File: src/rtl/fetch_pkg.sv
// Shared state encoding and constants for the instruction-fetch stage.
package fetch_pkg;

  typedef enum logic [2:0] {
    StFetch,
    StWaitRsp,
    StHold,
    StDrop,
    StHalt
  } fetch_state_e;

  localparam logic [31:0] NopInstr       = 32'h0000_0013;
  localparam logic [31:0] DefaultResetPc = 32'h0000_0000;

  function automatic logic [31:0] pc_inc(input logic [31:0] pc);
    return pc + 32'd4;
  endfunction

endpackage

File: src/rtl/if_id_reg.sv
// IF/ID pipeline register: flush beats load, and a stalled live entry holds.
module if_id_reg
  import fetch_pkg::*;
#(
  parameter logic [31:0] NOP_INSTR = NopInstr
) (
  input  logic        clk_i,
  input  logic        reset_i,
  input  logic        flush_i,
  input  logic        load_i,
  input  logic        stall_i,
  input  logic [31:0] pc_i,
  input  logic [31:0] instr_i,
  output logic        valid_o,
  output logic [31:0] pc_o,
  output logic [31:0] pc_plus4_o,
  output logic [31:0] instr_o
);

  logic        valid_q, valid_d;
  logic [31:0] pc_q, pc_d;
  logic [31:0] pc_plus4_q, pc_plus4_d;
  logic [31:0] instr_q, instr_d;

  always_comb begin
    valid_d    = valid_q;
    pc_d       = pc_q;
    pc_plus4_d = pc_plus4_q;
    instr_d    = instr_q;
    if (flush_i) begin
      valid_d = 1'b0;
      instr_d = NOP_INSTR;
    end else if (load_i && !(stall_i && valid_q)) begin
      valid_d    = 1'b1;
      pc_d       = pc_i;
      pc_plus4_d = pc_inc(pc_i);
      instr_d    = instr_i;
    end
  end

  always_ff @(posedge clk_i or posedge reset_i) begin
    if (reset_i) begin
      valid_q    <= 1'b0;
      pc_q       <= '0;
      pc_plus4_q <= '0;
      instr_q    <= NOP_INSTR;
    end else begin
      valid_q    <= valid_d;
      pc_q       <= pc_d;
      pc_plus4_q <= pc_plus4_d;
      instr_q    <= instr_d;
    end
  end

  assign valid_o    = valid_q;
  assign pc_o       = pc_q;
  assign pc_plus4_o = pc_plus4_q;
  assign instr_o    = instr_q;

endmodule

File: src/rtl/fetch_pc_unit.sv
// IF stage: PC, single-outstanding imem fetch FSM, hold buffer and IF/ID register.
// Define FETCH_MISALIGN_TRAP_EN to trap misaligned redirects into a HALT state.
module fetch_pc_unit
  import fetch_pkg::*;
#(
  parameter logic [31:0] RESET_PC  = DefaultResetPc,
  parameter logic [31:0] NOP_INSTR = NopInstr
) (
  input  logic        clk_i,
  input  logic        reset_i,
  input  logic        redirect_valid_i,
  input  logic [31:0] redirect_pc_i,
  input  logic        id_stall_i,
  output logic        imem_req_valid_o,
  input  logic        imem_req_ready_i,
  output logic [31:0] imem_addr_o,
  input  logic        imem_rsp_valid_i,
  input  logic [31:0] imem_rsp_data_i,
  output logic        if_id_valid_o,
  output logic [31:0] if_id_pc_o,
  output logic [31:0] if_id_pc_plus4_o,
  output logic [31:0] if_id_instr_o
`ifdef FETCH_MISALIGN_TRAP_EN
  ,
  output logic        fetch_misaligned_o
`endif
);

  fetch_state_e state_q, state_d;
  logic [31:0]  pc_q, pc_d;
  logic [31:0]  inflight_pc_q, inflight_pc_d;
  logic [31:0]  hold_instr_q, hold_instr_d;
  logic [31:0]  redirect_target;
  logic         id_busy;
  logic         load;
  logic [31:0]  load_instr;

`ifdef FETCH_MISALIGN_TRAP_EN
  logic misaligned_q, misaligned_d;
  logic redirect_bad;

  assign redirect_target    = redirect_pc_i;
  assign redirect_bad       = redirect_pc_i[1:0] != 2'b00;
  assign fetch_misaligned_o = misaligned_q;
`else
  logic unused_redirect_lsb;

  assign redirect_target     = {redirect_pc_i[31:2], 2'b00};
  assign unused_redirect_lsb = ^redirect_pc_i[1:0];
`endif

  // A live IF/ID entry that ID refuses has nowhere to go.
  assign id_busy          = id_stall_i & if_id_valid_o;
  assign imem_req_valid_o = !reset_i && (state_q == StFetch) && !redirect_valid_i && !id_busy;
  assign imem_addr_o      = pc_q;

  always_comb begin
    state_d       = state_q;
    pc_d          = pc_q;
    inflight_pc_d = inflight_pc_q;
    hold_instr_d  = hold_instr_q;
    load          = 1'b0;
    load_instr    = imem_rsp_data_i;
`ifdef FETCH_MISALIGN_TRAP_EN
    misaligned_d  = misaligned_q;
`endif
    if (redirect_valid_i) begin
      pc_d         = redirect_target;
      hold_instr_d = '0;
      unique case (state_q)
        // An outstanding response must still be swallowed unless it lands now.
        StWaitRsp, StDrop: state_d = imem_rsp_valid_i ? StFetch : StDrop;
        default:           state_d = StFetch;
      endcase
`ifdef FETCH_MISALIGN_TRAP_EN
      misaligned_d = redirect_bad;
      if (redirect_bad) state_d = StHalt;
`endif
    end else begin
      unique case (state_q)
        StFetch: begin
          if (imem_req_valid_o && imem_req_ready_i) begin
            inflight_pc_d = pc_q;
            state_d       = StWaitRsp;
          end
        end
        StWaitRsp: begin
          if (imem_rsp_valid_i) begin
            if (!id_busy) begin
              load    = 1'b1;
              pc_d    = pc_inc(inflight_pc_q);
              state_d = StFetch;
            end else begin
              hold_instr_d = imem_rsp_data_i;
              state_d      = StHold;
            end
          end
        end
        StHold: begin
          if (!id_stall_i) begin
            load       = 1'b1;
            load_instr = hold_instr_q;
            pc_d       = pc_inc(inflight_pc_q);
            state_d    = StFetch;
          end
        end
        StDrop: begin
          if (imem_rsp_valid_i) state_d = StFetch;
        end
        default: ;
      endcase
    end
  end

  always_ff @(posedge clk_i or posedge reset_i) begin
    if (reset_i) begin
      state_q       <= StFetch;
      pc_q          <= RESET_PC;
      inflight_pc_q <= '0;
      hold_instr_q  <= '0;
    end else begin
      state_q       <= state_d;
      pc_q          <= pc_d;
      inflight_pc_q <= inflight_pc_d;
      hold_instr_q  <= hold_instr_d;
    end
  end

`ifdef FETCH_MISALIGN_TRAP_EN
  always_ff @(posedge clk_i or posedge reset_i) begin
    if (reset_i) misaligned_q <= 1'b0;
    else         misaligned_q <= misaligned_d;
  end
`endif

  if_id_reg #(
    .NOP_INSTR (NOP_INSTR)
  ) u_if_id (
    .clk_i      (clk_i),
    .reset_i    (reset_i),
    .flush_i    (redirect_valid_i),
    .load_i     (load),
    .stall_i    (id_stall_i),
    .pc_i       (inflight_pc_q),
    .instr_i    (load_instr),
    .valid_o    (if_id_valid_o),
    .pc_o       (if_id_pc_o),
    .pc_plus4_o (if_id_pc_plus4_o),
    .instr_o    (if_id_instr_o)
  );

endmodule
File: config.mk
export PLATFORM = ihp-sg13g2
export DESIGN_NAME = fetch_pc_unit
export DESIGN_NICKNAME = d
export VERILOG_FILES = /design/src/rtl/fetch_pkg.sv /design/src/rtl/if_id_reg.sv /design/src/rtl/fetch_pc_unit.sv
export SDC_FILE = /design/constraint.sdc
export NUM_CORES = 1
export LEC_CHECK = 0
export BUFFER_PORTS_ARGS = -buffer_cell sg13g2_buf_2
export CELL_PAD_IN_SITES_DETAIL_PLACEMENT = 1
export CELL_PAD_IN_SITES_GLOBAL_PLACEMENT = 1
export CORE_MARGIN = 24
export CORE_UTILIZATION = 35
export CTS_CLUSTER_SIZE = 4
export DETAILED_ROUTE_END_ITERATION = 6
export PLACE_DENSITY_LB_ADDON = 0.1
export SLEW_MARGIN = 20
export SYNTH_ARGS = -nofsm -noshare
export SYNTH_HDL_FRONTEND = slang
export SYNTH_SLANG_ARGS = --single-unit
File: constraint.sdc
create_clock -name clk_i -period 5.2 [get_ports clk_i]
set_input_delay 1.04 -clock clk_i [delete_from_list [all_inputs] [get_ports clk_i]]
set_output_delay 1.04 -clock clk_i [all_outputs]
set_load 0.05 [all_outputs]
File: ihp-sg13g2_excerpts/config.mk
# Excerpt of ihp-sg13g2/config.mk
# The design's config.mk overrides what is set with ?=.
export DONT_USE_CELLS += \
sg13g2_lgcp_1 \
sg13g2_sighold \
sg13g2_slgcp_1 \
sg13g2_dfrbp_2
export CORE_MARGIN ?= 17.5
export PLACE_DENSITY ?= 0.65
export MIN_ROUTING_LAYER    ?= Metal2
export MAX_ROUTING_LAYER    ?= Metal5
File: ihp-sg13g2_excerpts/tech.lef
# Excerpt of ihp-sg13g2/lef/sg13g2_tech.lef
LAYER Metal2
  TYPE ROUTING ;
  DIRECTION VERTICAL ;
  PITCH 0.48 ;
  WIDTH 0.20 ;
END Metal2
LAYER Metal3
  TYPE ROUTING ;
  DIRECTION HORIZONTAL ;
  PITCH 0.42 ;
  WIDTH 0.20 ;
END Metal3
LAYER Metal4
  TYPE ROUTING ;
  DIRECTION VERTICAL ;
  PITCH 0.48 ;
  WIDTH 0.20 ;
END Metal4
LAYER Metal5
  TYPE ROUTING ;
  DIRECTION HORIZONTAL ;
  PITCH 0.42 ;
  WIDTH 0.20 ;
END Metal5
# Excerpt of ihp-sg13g2/lef/sg13g2_stdcell.lef
SITE CoreSite
  CLASS CORE ;
  SIZE 0.48 BY 3.78 ;
END CoreSite
File: ihp-sg13g2_excerpts/setRC.tcl
# Excerpt of ihp-sg13g2/setRC.tcl
# kohm/um and pF/um, for estimates until the routed wires are extracted.
set_layer_rc -layer Metal2 -resistance 2.53519E-03 -capacitance 1.69121E-04
set_layer_rc -layer Metal3 -resistance 1.54329E-03 -capacitance 1.82832E-04
set_layer_rc -layer Metal4 -resistance 6.31424E-04 -capacitance 1.66454E-04
set_layer_rc -layer Metal5 -resistance 6.84051E-04 -capacitance 8.57431E-05
set_wire_rc -signal -resistance 2.07259E-03 -capacitance 1.73072E-04
set_wire_rc -clock -resistance 2.48603E-03 -capacitance 1.44812E-04
File: ihp-sg13g2_excerpts/cells.lib
/* An excerpt, not the whole library; the values are those that the flow read. Cells: for some kinds
   of gate, the type with the most total area after synthesis of the first run. Some cells of the
   worst setup path after synthesis of the first run are included. Delay tables are given for some
   arcs of that path, cut to the rows and columns near its slews and loads. Everything else is left
   out. */
/* ihp-sg13g2/lib/sg13g2_stdcell_typ_1p20V_25C.lib */
library (sg13g2_stdcell_typ_1p20V_25C) {
  delay_model : table_lookup;
  capacitive_load_unit (1,pf);
  leakage_power_unit : "1pW";
  time_unit : "1ns";
  voltage_unit : "1V";
  nom_temperature : 25;
  nom_voltage : 1.2;
  operating_conditions (sg13g2_stdcell_typ_1p20V_25C) {
    process : 1;
    temperature : 25;
    voltage : 1.2;
  }
  lu_table_template (TIMING_DELAY_7x7ds1) {
    variable_1 : input_net_transition;
    variable_2 : total_output_net_capacitance;
  }
  cell (sg13g2_and2_1) {
    area : 9.072;
    pin (X) {
      direction : "output";
      function : "(A*B)";
      timing () {
        related_pin : "B";
        timing_sense : positive_unate;
        timing_type : combinational;
        cell_rise (TIMING_DELAY_7x7ds1) {
          index_1 ("0.0966, 0.174");
          index_2 ("0.039, 0.0648");
          values ( \
            "0.21506, 0.286705", \
            "0.237393, 0.309169" \
          );
        }
      }
    }
    pin (A) {
      direction : "input";
      capacitance : 0.00254256;
      rise_capacitance : 0.00254437;
      fall_capacitance : 0.00254074;
    }
    pin (B) {
      direction : "input";
      capacitance : 0.00253612;
      rise_capacitance : 0.0025895;
      fall_capacitance : 0.00248274;
    }
  }
  cell (sg13g2_buf_2) {
    area : 9.072;
    pin (X) {
      direction : "output";
      function : "A";
      timing () {
        related_pin : "A";
        timing_sense : positive_unate;
        timing_type : combinational;
        cell_fall (TIMING_DELAY_7x7ds1) {
          index_1 ("0.0186, 0.0966");
          index_2 ("0.001, 0.0468");
          values ( \
            "0.0610477, 0.122568", \
            "0.0973287, 0.160149" \
          );
        }
      }
    }
    pin (A) {
      direction : "input";
      capacitance : 0.00261926;
      rise_capacitance : 0.002663;
      fall_capacitance : 0.00257552;
    }
  }
  cell (sg13g2_dfrbpq_1) {
    area : 48.9888;
    cell_leakage_power : 510.516;
    pin (Q) {
      direction : "output";
      function : "IQ";
    }
    pin (CLK) {
      direction : "input";
      capacitance : 0.00276968;
      rise_capacitance : 0.00296935;
      fall_capacitance : 0.00253673;
    }
    pin (D) {
      direction : "input";
      capacitance : 0.00141962;
      rise_capacitance : 0.00140953;
      fall_capacitance : 0.00142972;
    }
    pin (RESET_B) {
      direction : "input";
      capacitance : 0.00508666;
      rise_capacitance : 0.00509659;
      fall_capacitance : 0.00507838;
    }
    ff (IQ,IQN) {
      clear : "RESET_B'";
      clocked_on : "CLK";
      next_state : "D";
    }
  }
  cell (sg13g2_mux2_1) {
    area : 18.144;
    cell_leakage_power : 246.339;
    pin (X) {
      direction : "output";
      function : "(!S*A0)+(S*A1)";
    }
    pin (A0) {
      direction : "input";
      capacitance : 0.00278055;
      rise_capacitance : 0.00282301;
      fall_capacitance : 0.00273808;
    }
    pin (A1) {
      direction : "input";
      capacitance : 0.00288461;
      rise_capacitance : 0.0029269;
      fall_capacitance : 0.00284232;
    }
    pin (S) {
      direction : "input";
      capacitance : 0.00505031;
      rise_capacitance : 0.00509659;
      fall_capacitance : 0.00500403;
    }
  }
  cell (sg13g2_nand2_1) {
    area : 7.2576;
    cell_leakage_power : 81.2456;
    pin (Y) {
      direction : "output";
      function : "!(A*B)";
    }
    pin (A) {
      direction : "input";
      capacitance : 0.00288593;
      rise_capacitance : 0.00292764;
      fall_capacitance : 0.00284422;
    }
    pin (B) {
      direction : "input";
      capacitance : 0.00297812;
      rise_capacitance : 0.00309603;
      fall_capacitance : 0.0028602;
    }
  }
  cell (sg13g2_nor4_1) {
    area : 10.8864;
    pin (Y) {
      direction : "output";
      function : "!(A+B+C+D)";
      timing () {
        related_pin : "C";
        timing_sense : negative_unate;
        timing_type : combinational;
        cell_rise (TIMING_DELAY_7x7ds1) {
          index_1 ("0.0186, 0.0966");
          index_2 ("0.001, 0.0234");
          values ( \
            "0.0976314, 0.364548", \
            "0.121566, 0.390387" \
          );
        }
      }
    }
    pin (A) {
      direction : "input";
      capacitance : 0.00298675;
      rise_capacitance : 0.0029524;
      fall_capacitance : 0.00302109;
    }
    pin (B) {
      direction : "input";
      capacitance : 0.003003;
      rise_capacitance : 0.00299387;
      fall_capacitance : 0.00301212;
    }
    pin (C) {
      direction : "input";
      capacitance : 0.00297233;
      rise_capacitance : 0.00298617;
      fall_capacitance : 0.00295848;
    }
    pin (D) {
      direction : "input";
      capacitance : 0.00283259;
      rise_capacitance : 0.00292446;
      fall_capacitance : 0.00274073;
    }
  }
}
== Use of the excerpt's cells after synthesis of the first run ==
{| class="wikitable"
|+ Instances and area
! cell type !! count !! area of all instances (um^2)
|-
| dfrbpq_1 || 193 || 9,454.8
|-
| mux2_1 || 104 || 1,887.0
|-
| nand2_1 || 117 || 849.1
|-
| buf_2 || 22 || 199.6
|-
| nor4_1 || 6 || 65.3
|-
| and2_1 || 4 || 36.3
|-
| other types (27) || 389 || 3,822.3
|-
| all cells || 835 || 16,314.5
|}

== Worst setup path after synthesis of the first run, arc by arc ==
Ideal clock, no wire load.

* Path type: input-to-output
* Input arrival: 1.0400 ns

{| class="wikitable"
|+ Arc by arc
! cell type !! timing arc !! transitions !! slew at the input (ns) !! fanout !! load (pF) !! arc delay (ns) !! arrival at the output (ns)
|-
| buf_2 || A -> X || fall -> fall || 0.0000 || 10 || 0.0257 || 0.0854 || 1.1254
|-
| nor4_1 || C -> Y || fall -> rise || 0.0511 || 1 || 0.0026 || 0.1266 || 1.2520
|-
| and2_1 || B -> X || rise -> rise || 0.1090 || 2 || 0.0531 || 0.2578 || 1.5098
|}

* Data arrival time: 1.5098 ns
* Required time: 4.1600 ns
* Path slack: 2.6502 ns

==> results of run 1 <==
==> worst max-delay path, cell delays in order <==
cell    delay (ps)
buf_2           90
buf_1          170
nor4_1         160
and2_1         150
buf_2          160
==> cells in the mapped netlist (all sizes together) <==
cell type  number  area share (%)
xor2           18             1.6
nor2b          14            0.78
xnor2          10            0.89
o21ai          50             2.8
and4            4            0.36
nand2b          5            0.28
or4             2            0.19
mux2          106              12
nor3           41             2.3
nor4            8            0.67
nand2         118             5.3
and2            4            0.22
dfrbpq        193              58
nand3          11            0.61
buf            75             5.3
nand4          14            0.93
a21oi          51             2.8
and3            1           0.078
or2             3            0.18
a22oi          16             1.1
nor2           71             3.2
a21o            1           0.078
inv            19            0.63
==> cell type report <==
| class | count | share of cell area, % |
|---|---|---|
| clock inverter | 1 | 0.0279 |
| sequential | 193 | 48.5 |
| clock buffer | 49 | 7.72 |
| multi-input combinational | 548 | 30.2 |
| inverter | 19 | 0.531 |
| timing repair buffer | 299 | 13.0 |
==> path summary, 6_finish.rpt <==
kind | endpoint | depth (start not counted) | from | slack [ps]
setup / recovery | imem_req_valid_o | 5 | redirect_valid_i | 2390
max in group asynchronous | inflight_pc_q[21] | 7 | reset_i | 2990
setup reg to reg | u_if_id.instr_o[15] | 10 | state_q[1] | 3140
hold / removal | u_if_id.pc_plus4_o[27] | 2 | u_if_id.pc_plus4_o[27] | 280
hold reg to reg | u_if_id.pc_plus4_o[27] | 2 | u_if_id.pc_plus4_o[27] | 280
min in group asynchronous | imem_addr_o[0] | 2 | reset_i | 990
==> metrics by stage <==
stage          cell area [µm²]  hold WS [ps]  setup slack, ps  power (W)
2_1_floorplan            16300           273              678    0.00347
3_3_place_gp             18000           273             2130    0.00379
3_5_place_dp             18000           278             2090    0.00380
4_1_cts                  19500           286             2390    0.00519
5_1_grt                  19500           306             2290    0.00535
6_report                 19500           283             2390    0.00514
==> cells by family after synthesis <==
family          synth area share [%]
simple gates                    15.0
flops                           58.0
compound gates                  6.76
mux                             11.8
buf+inv                         5.94
xor+xnor                        2.49
==> sequential cells by signal, indices dropped and copies added, names as in the netlist <==
register,flops
u_if_id.valid_o,1
u_if_id.instr_o,32
hold_instr_q,32
imem_addr_o,32
u_if_id.pc_plus4_o,30
state_q,2
u_if_id.pc_o,32
inflight_pc_q,32
==> layer usage <==
metal | wire length [µm] | share of wire, %
Metal3 | 17400 | 46
Metal2 | 20500 | 54
Metal4 | 31 | 0.082
Metal5 | 0 | 0
==> power breakdown <==
group          total (W)  switching [W]  internal [W]
clock            0.00139       0.000472      0.000914
combinational    0.00109       0.000728      0.000360
sequential       0.00266       0.000183       0.00248
==> results_dict.tcl, run 1 <==
set metrics [dict create \
    outcome "finished with violations" \
    violations "max-fanout violations" \
    drc 0 \
    dpl.hpwl_mm 29.8 \
    initial_core_util_pct 35.8 \
    utilization_pct 42.7 \
    grt_use_metal2_pct 17.5 \
    core_area_um2 45600 \
    ios 200 \
    end_kind "output port" \
    synth-seq-area-share_pct 58.0 \
    ys_warn_count 1 \
    rsz0062_at_grt "false" \
    grt.total_usage_pct 7.22 \
    cts_root_buffer "buf_8" \
    most-common-layout-cells "buf_2, dfrbpq_1, nand2_1" \
    grt.metal3_usage_pct 12.0 \
    netlist_area_um2 16300 \
    finalSetupTns_ps 0 \
    fin_crit_sh_pct 54.0 \
    syn_to_final_growth_pct 19.5 \
    synthDistinctLibCells 33 \
    skew_ps 5.95 \
    worst_pin_slew_ps 569 \
    cts_tree "done" \
    cap_violations 0 \
    cp_max_fo 8 \
    seq_area_um2 9450 \
    via_per_inst 5.99 \
    hold_violations 0 \
    nets 1180 \
    clk_path_buf_depth 3 \
    clkLatencyLatePin_ps 370 \
    grt_pass1_wl_mm 57.0 \
    gp_congestion 0.541 \
    postCtsSetupRepairBufs 0 \
    syn_nets 905 \
    yosys_register_bits 193 \
    required_ps 4160 \
    rows 56 \
    drive_above_1_share_pct 23.0 \
    grtUsagemetal4_pct 0 \
    grt_pass1_vias 7647 \
    drtIter0Drc 229 \
    numCtsBuffers 49 \
    layout_commonest_cell "buf_2" \
    grt_max_degree 17 \
    wl_mm 38.0 \
    cts-htree-levels 5 \
    dieArea_um2 69600 \
    maxSlewHeadroom_pct 77.3 \
    grt_overflow 0 \
    num-fill-cells 3029 \
    multi_input_area_um2 5890 \
    nWellTaps 0 \
    wire_per_inst_um 34.2 \
    numPortBuffers 197 \
    powerDensity_nw_per_um2 264 \
    ant_nets 0 \
    peakVddDrop_v 0.00324 \
    hold_buffers 0 \
    chipWidth_um 264 \
    postSynthCellCount 835 \
    cts_resized 0 \
    maxSlewViolCount 0 \
    path_clk_slew_ps 30 \
    cp-start-kind "primary input" \
    fin_cells 1109 \
    place_inst 1059 \
    p_leak_nw 1670 \
    die_y_um 264 \
    num_vias 6642 \
    syn_avg_cell_area_um2 19.5 \
    arrival_ps 1770 \
    min_period_ps 2810 \
    grt-busiest-layer "Metal2" \
    antennaDiodeCount 0 \
    cts_sinks 193 \
    first_pass_iters 4 \
    grt_antenna_before_repair 0 \
    fmaxAchievable_ghz 0.356 \
    hold_path.class "flip-flop to flip-flop" \
    crit_type "primary input to output port" \
    final-setup-viol-count 0 \
    drv_fanout 1 \
]
Power figures use the tool's default switching activity.
==> run 2: changes to the inputs <==
Settings changed: ABC_AREA from default to 1.
Clock period 5.2 ns to 2.3 ns, I/O delays scaled along.
==> results_dict.tcl, run 2 <==
set metrics [dict create \
    outcome "finished with violations" \
    violations "max-fanout violations" \
    wl_metal3_mm 17.2 \
    wl_mm 36.1 \
    num_vias 6972 \
    via_per_inst 5.64 \
    synth_most_common_cell "dfrbpq_1" \
    dp_worst_setup_slack_ps -93.3 \
    clkLatencyLatePin_ps 370 \
    synthDistinctLibCells 21 \
    min_period_ps 2280 \
    syn_avg_cell_area_um2 16.6 \
    required_ps 2550 \
    gp_congestion 0.536 \
    netlist_area_um2 15200 \
    grt_pass1_vias 7833 \
    arrival_ps 2530 \
    yosys_register_bits 193 \
    synth_area_leader_cell "dfrbpq_1" \
    synth-seq-area-share_pct 62.4 \
    p_leak_nw 1470 \
    finalWorstSetupSlack_ps 17.4 \
    wire_per_inst_um 29.2 \
    ant_nets 0 \
    cts_sinks 193 \
    cp-start-kind "flip-flop" \
    dieArea_um2 65600 \
    antennaDiodeCount 0 \
    grt_max_degree 17 \
    multi_input_area_um2 4660 \
    syn_nets 984 \
    rsz0062_at_grt "true" \
    grt_pass1_wl_mm 54.9 \
    die_y_um 256 \
    layout_commonest_cell "buf_2" \
    total_power_w 0.0129 \
    synth.area.top_cells "dfrbpq_1, nand2_1, o21ai_1" \
    skew_ps 5.25 \
    fin_crit_sh_pct 99.2 \
    grt.total_usage_pct 7.30 \
    drtIter0Drc 259 \
    route.metal4.wl_um 295 \
    peakVddDrop_v 0.00959 \
    dpl.hpwl_mm 28.7 \
    grt_antenna_before_repair 0 \
    numCtsBuffers 49 \
    finalSetupTns_ps 0 \
    cap_violations 0 \
    syn_to_final_growth_pct 25.7 \
    num-fill-cells 2944 \
    fmaxAchievable_ghz 0.438 \
    drv_fanout 1 \
    grt_overflow 0 \
    numPortBuffers 197 \
    critPathLaunch "inflight_pc_q[4]" \
    end_kind "flip-flop" \
    core_area_um2 42400 \
    maxSlewViolCount 0 \
    ys_warn_count 1 \
    cts-htree-levels 5 \
    hold_path.class "primary input to flip-flop" \
    nWellTaps 0 \
    maxSlewHeadroom_pct 88.2 \
    finalInstanceArea_um2 19100 \
    rows 54 \
    synth_common_cells "dfrbpq_1, nand2_1, o21ai_1" \
    seq_area_um2 9450 \
    clk_path_buf_depth 3 \
    path_clk_slew_ps 30 \
    drive_above_1_share_pct 22.2 \
    cts_tree "done" \
    ios 200 \
    r2r-start "inflight_pc_q[4]" \
    drc 0 \
    final-setup-viol-count 0 \
    crit_type "flip-flop to flip-flop" \
    cp_max_fo 5 \
    nets 1307 \
    wl_metal2_mm 18.6 \
    ys.flop_type "dfrbpq_1" \
    most-common-layout-cells "buf_2, dfrbpq_1, nand2_1" \
    hold_violations 0 \
    initial_core_util_pct 35.7 \
    synth_top_cell_area_share_pct 62.4 \
    powerDensity_nw_per_um2 679 \
    placed_cell_area_um2 17400 \
    holdCritStartpoint "imem_rsp_data_i[7]" \
    postSynthCellCount 914 \
    chipWidth_um 256 \
    cts_root_buffer "buf_8" \
    first_pass_iters 4 \
    worst_pin_slew_ps 296 \
]
[run 2: changes by cell type after synthesis, moves of 13 or more]
cell and change:
nor3_1 -38, mux2_1 -102, a22oi_1 -14, inv_1 +94
buf_2 -22, o21ai_1 +70, a21oi_1 +33, nor2_1 +13
xor2_1 -18, nand2_1 +46, nand3_1 +64, nor2b_1 -14
buf_1 +19
[run 2: stage by stage]
step | hold WS [ps] | std cells | utilization, %
floorplan | 268 | 914 | -
global placement | 279 | 1174 | 41.1
detailed placement | 280 | 1174 | 41.1
CTS | 240 | 1235 | 44.9
global route | 243 | 1236 | 44.9
finish | 268 | 1236 | 44.9
[run 2: logic make-up after synthesis]
kind of cell	count (synthesis)	share of synthesized area, %
AOI/OAI and AO/OA	208	12.5
buffers and inverters	170	6.93
DFF	193	62.4
muxes	3	0.371
and+or+nand+nor	340	17.8
[run 2: layout make-up]
type | count | share of cell area (%)
repair buffers | 325 | 14.6
flip-flops and latches | 193 | 49.6
multi-input cells | 551 | 24.4
clock inverters | 1 | 0.0286
inverters | 117 | 3.42
clock buffers | 49 | 7.89
[run 2: metal layers]
metal / GRT usage, % / vias to the layer above / share of wire, %
Metal5: 0 / - / 0.025
Metal4: 0 / 2 / 0.82
Metal3: 12.5 / 37 / 48
Metal2: 17.2 / 3169 / 52
Metal1: - / 3764 / -
[run 2: worst max-delay path: stages (launching register included)]
cell and delay (ps):
dfrbpq_1 180, nand3_1 120, nor3_2 130, nand4_1 160, nor3_2 160, nand4_1 180, nor3_2 160, nand4_1 180
nor3_2 130, nand4_1 130, buf_2 110, nor3_2 150, nand3_1 150, nand2_1 60, nand3_1 100, nand2_1 60
[run 2: report_power, final]
group	switching, W	internal (W)	total [W]
Combinational	0.00251	0.000944	0.00345
Sequential	0.000407	0.00598	0.00639
Clock	0.00103	0.00207	0.00310
[run 2: worst paths after layout]
kind / slack [ps] / depth (start not counted) / to
max in group asynchronous: 1310 / 5 / u_if_id.pc_o[8]
min in group asynchronous: 460 / 3 / u_if_id.pc_o[13]
setup reg to reg: 20 / 15 / u_if_id.pc_plus4_o[30]
hold reg to reg: 290 / 2 / u_if_id.instr_o[25]
setup / recovery: 20 / 15 / u_if_id.pc_plus4_o[30]
hold / removal: 270 / 3 / hold_instr_q[7]
[run 2: what timing repair did]
action | 4_1_cts | 5_1_grt
setup buffers | 11 | 21
gates resized for setup | 0 | 5
endpoints found under the setup margin | 8 | 20
pin swaps | 6 | 7
hold buffers | 0 | 0
==> run 3: changes to the inputs <==
Settings changed: CORE_ASPECT_RATIO from default to 1.4.
==> results_dict.tcl, run 3 (same netlist as run 2, synthesis figures left out) <==
set metrics [dict create \
    outcome "finished with violations" \
    violations "max-fanout violations, negative setup slack" \
    fin_crit_sh_pct 109 \
    ios 200 \
    multi_input_area_um2 4670 \
    gp_congestion 0.527 \
    drc 0 \
    rsz0062_at_grt "true" \
    critical_path.top_delay_family "buffers and inverters" \
    worst_pin_slew_ps 325 \
    cts-htree-levels 5 \
    die_y_um 294 \
    rows 64 \
    grt_overflow 0 \
    skew_ps 5.22 \
    arrival_ps 2760 \
    num-fill-cells 2938 \
    finalWorstSetupSlack_ps -209 \
    numCtsBuffers 49 \
    first_pass_iters 4 \
    required_ps 2550 \
    antennaDiodeCount 0 \
    dpl.hpwl_mm 29.3 \
    cp_num_buf_inv 28 \
    maxSlewViolCount 0 \
    final-setup-viol-count 4 \
    nWellTaps 0 \
    num_vias 7251 \
    seq_area_um2 9460 \
    crit_top_cell "buf_1" \
    nets 1368 \
    hold_violations 0 \
    numPortBuffers 197 \
    min_period_ps 2510 \
    cpMaxStageDelayCell "dfrbpq_2" \
    end_kind "flip-flop" \
    grt_pass1_wl_mm 56.8 \
    p_leak_nw 1440 \
    cts_root_buffer "buf_8" \
    hold_buffers 0 \
    utilization_pct 45.9 \
    total_power_w 0.0131 \
    powerDensity_nw_per_um2 671 \
    grt.total_usage_pct 7.56 \
    via_per_inst 5.59 \
    drive_above_1_share_pct 22.1 \
    initial_core_util_pct 35.7 \
    ant_nets 0 \
    grt_antenna_before_repair 0 \
    drtIter0Drc 282 \
    most-common-layout-cells "buf_2, dfrbpq_1, buf_1" \
    fmaxAchievable_ghz 0.399 \
    grt_pass1_vias 8000 \
    cts_sinks 193 \
    clk_path_buf_depth 3 \
    cp_max_fo 3 \
    cap_violations 0 \
    drv_fanout 1 \
    layout_commonest_cell "buf_2" \
    clkLatencyLatePin_ps 380 \
    chipWidth_um 224 \
    path_clk_slew_ps 30 \
    dieArea_um2 65900 \
    hold_path.class "primary input to flip-flop" \
    cp-start-kind "flip-flop" \
    syn_to_final_growth_pct 28.8 \
    grt_max_degree 17 \
    cts_tree "done" \
    wire_per_inst_um 29.2 \
    crit_type "flip-flop to flip-flop" \
    core_area_um2 42500 \
    maxSlewHeadroom_pct 87.0 \
    max_stage_delay_ps 190 \
    wl_mm 37.8 \
    peakVddDrop_v 0.00915 \
]
## run 3: changes by cell type in the layout (fill, tap and decap cells not counted), sizes merged
cell,previous run,this run
buf,374,435
## run 3: final cells by class
type                       count  area share [%]
inverter                     117            3.35
clock buffer                  49            7.71
timing repair buffer         386            16.5
clock inverter                 1          0.0279
multi-input combinational    551            23.9
sequential                   193            48.5
## run 3: metal layers
metal | wire length (µm) | up-vias | global-route usage [%]
Metal5 | 0 | - | 0
Metal2 | 20500 | 3333 | 18.6
Metal1 | - | 3886 | -
Metal3 | 16900 | 32 | 12.3
Metal4 | 407 | 0 | 0.121
## run 3: where the power goes
| group | total [W] | internal, W | switching [W] |
|---|---|---|---|
| clock | 0.00310 | 0.00207 | 0.00104 |
| sequential | 0.00640 | 0.00598 | 0.000421 |
| combinational | 0.00358 | 0.00101 | 0.00257 |
## run 3: what timing repair did
item,in CTS,in global routing
setup endpoints to repair,7,30
hold endpoints to repair,0,0
setup buffers,37,61
gates resized for setup,2,12
pin swaps,2,7
## run 3: per-stage QoR
stage | setup TNS [ps] | setup slack, ps | cells | hold WS (ps) | area, µm²
final | -476 | -209 | 1297 | 262 | 19500
after global routing | -3730 | -400 | 1297 | 234 | 19500
after CTS | 0 | 9.23 | 1274 | 233 | 19300
after detailed placement | -404 | -104 | 1187 | 282 | 17500
after global placement | -32.2 | -16.2 | 1186 | 278 | 17500
after floorplan | 0 | 70.9 | 914 | 268 | 15200
## run 3: worst register-to-register path: cells and delay by family (launching register included)
kind / cells / stage delay (ps)
DFF: 1 / 190
AOI/OAI and AO/OA: 1 / 60
and+or+nand+nor: 2 / 180
buffers and inverters: 28 / 1930
## run 3: path summary, 6_finish.rpt
path,start,endpoint,slack (ps),depth (start not counted)
setup / recovery,inflight_pc_q[3],u_if_id.pc_plus4_o[3],-210,31
hold / removal,imem_rsp_data_i[8],hold_instr_q[8],260,3
setup reg to reg,inflight_pc_q[3],u_if_id.pc_plus4_o[3],-210,31
hold reg to reg,u_if_id.instr_o[5],u_if_id.instr_o[5],290,2
max in group asynchronous,reset_i,hold_instr_q[20],1270,5
min in group asynchronous,reset_i,u_if_id.pc_plus4_o[2],450,3
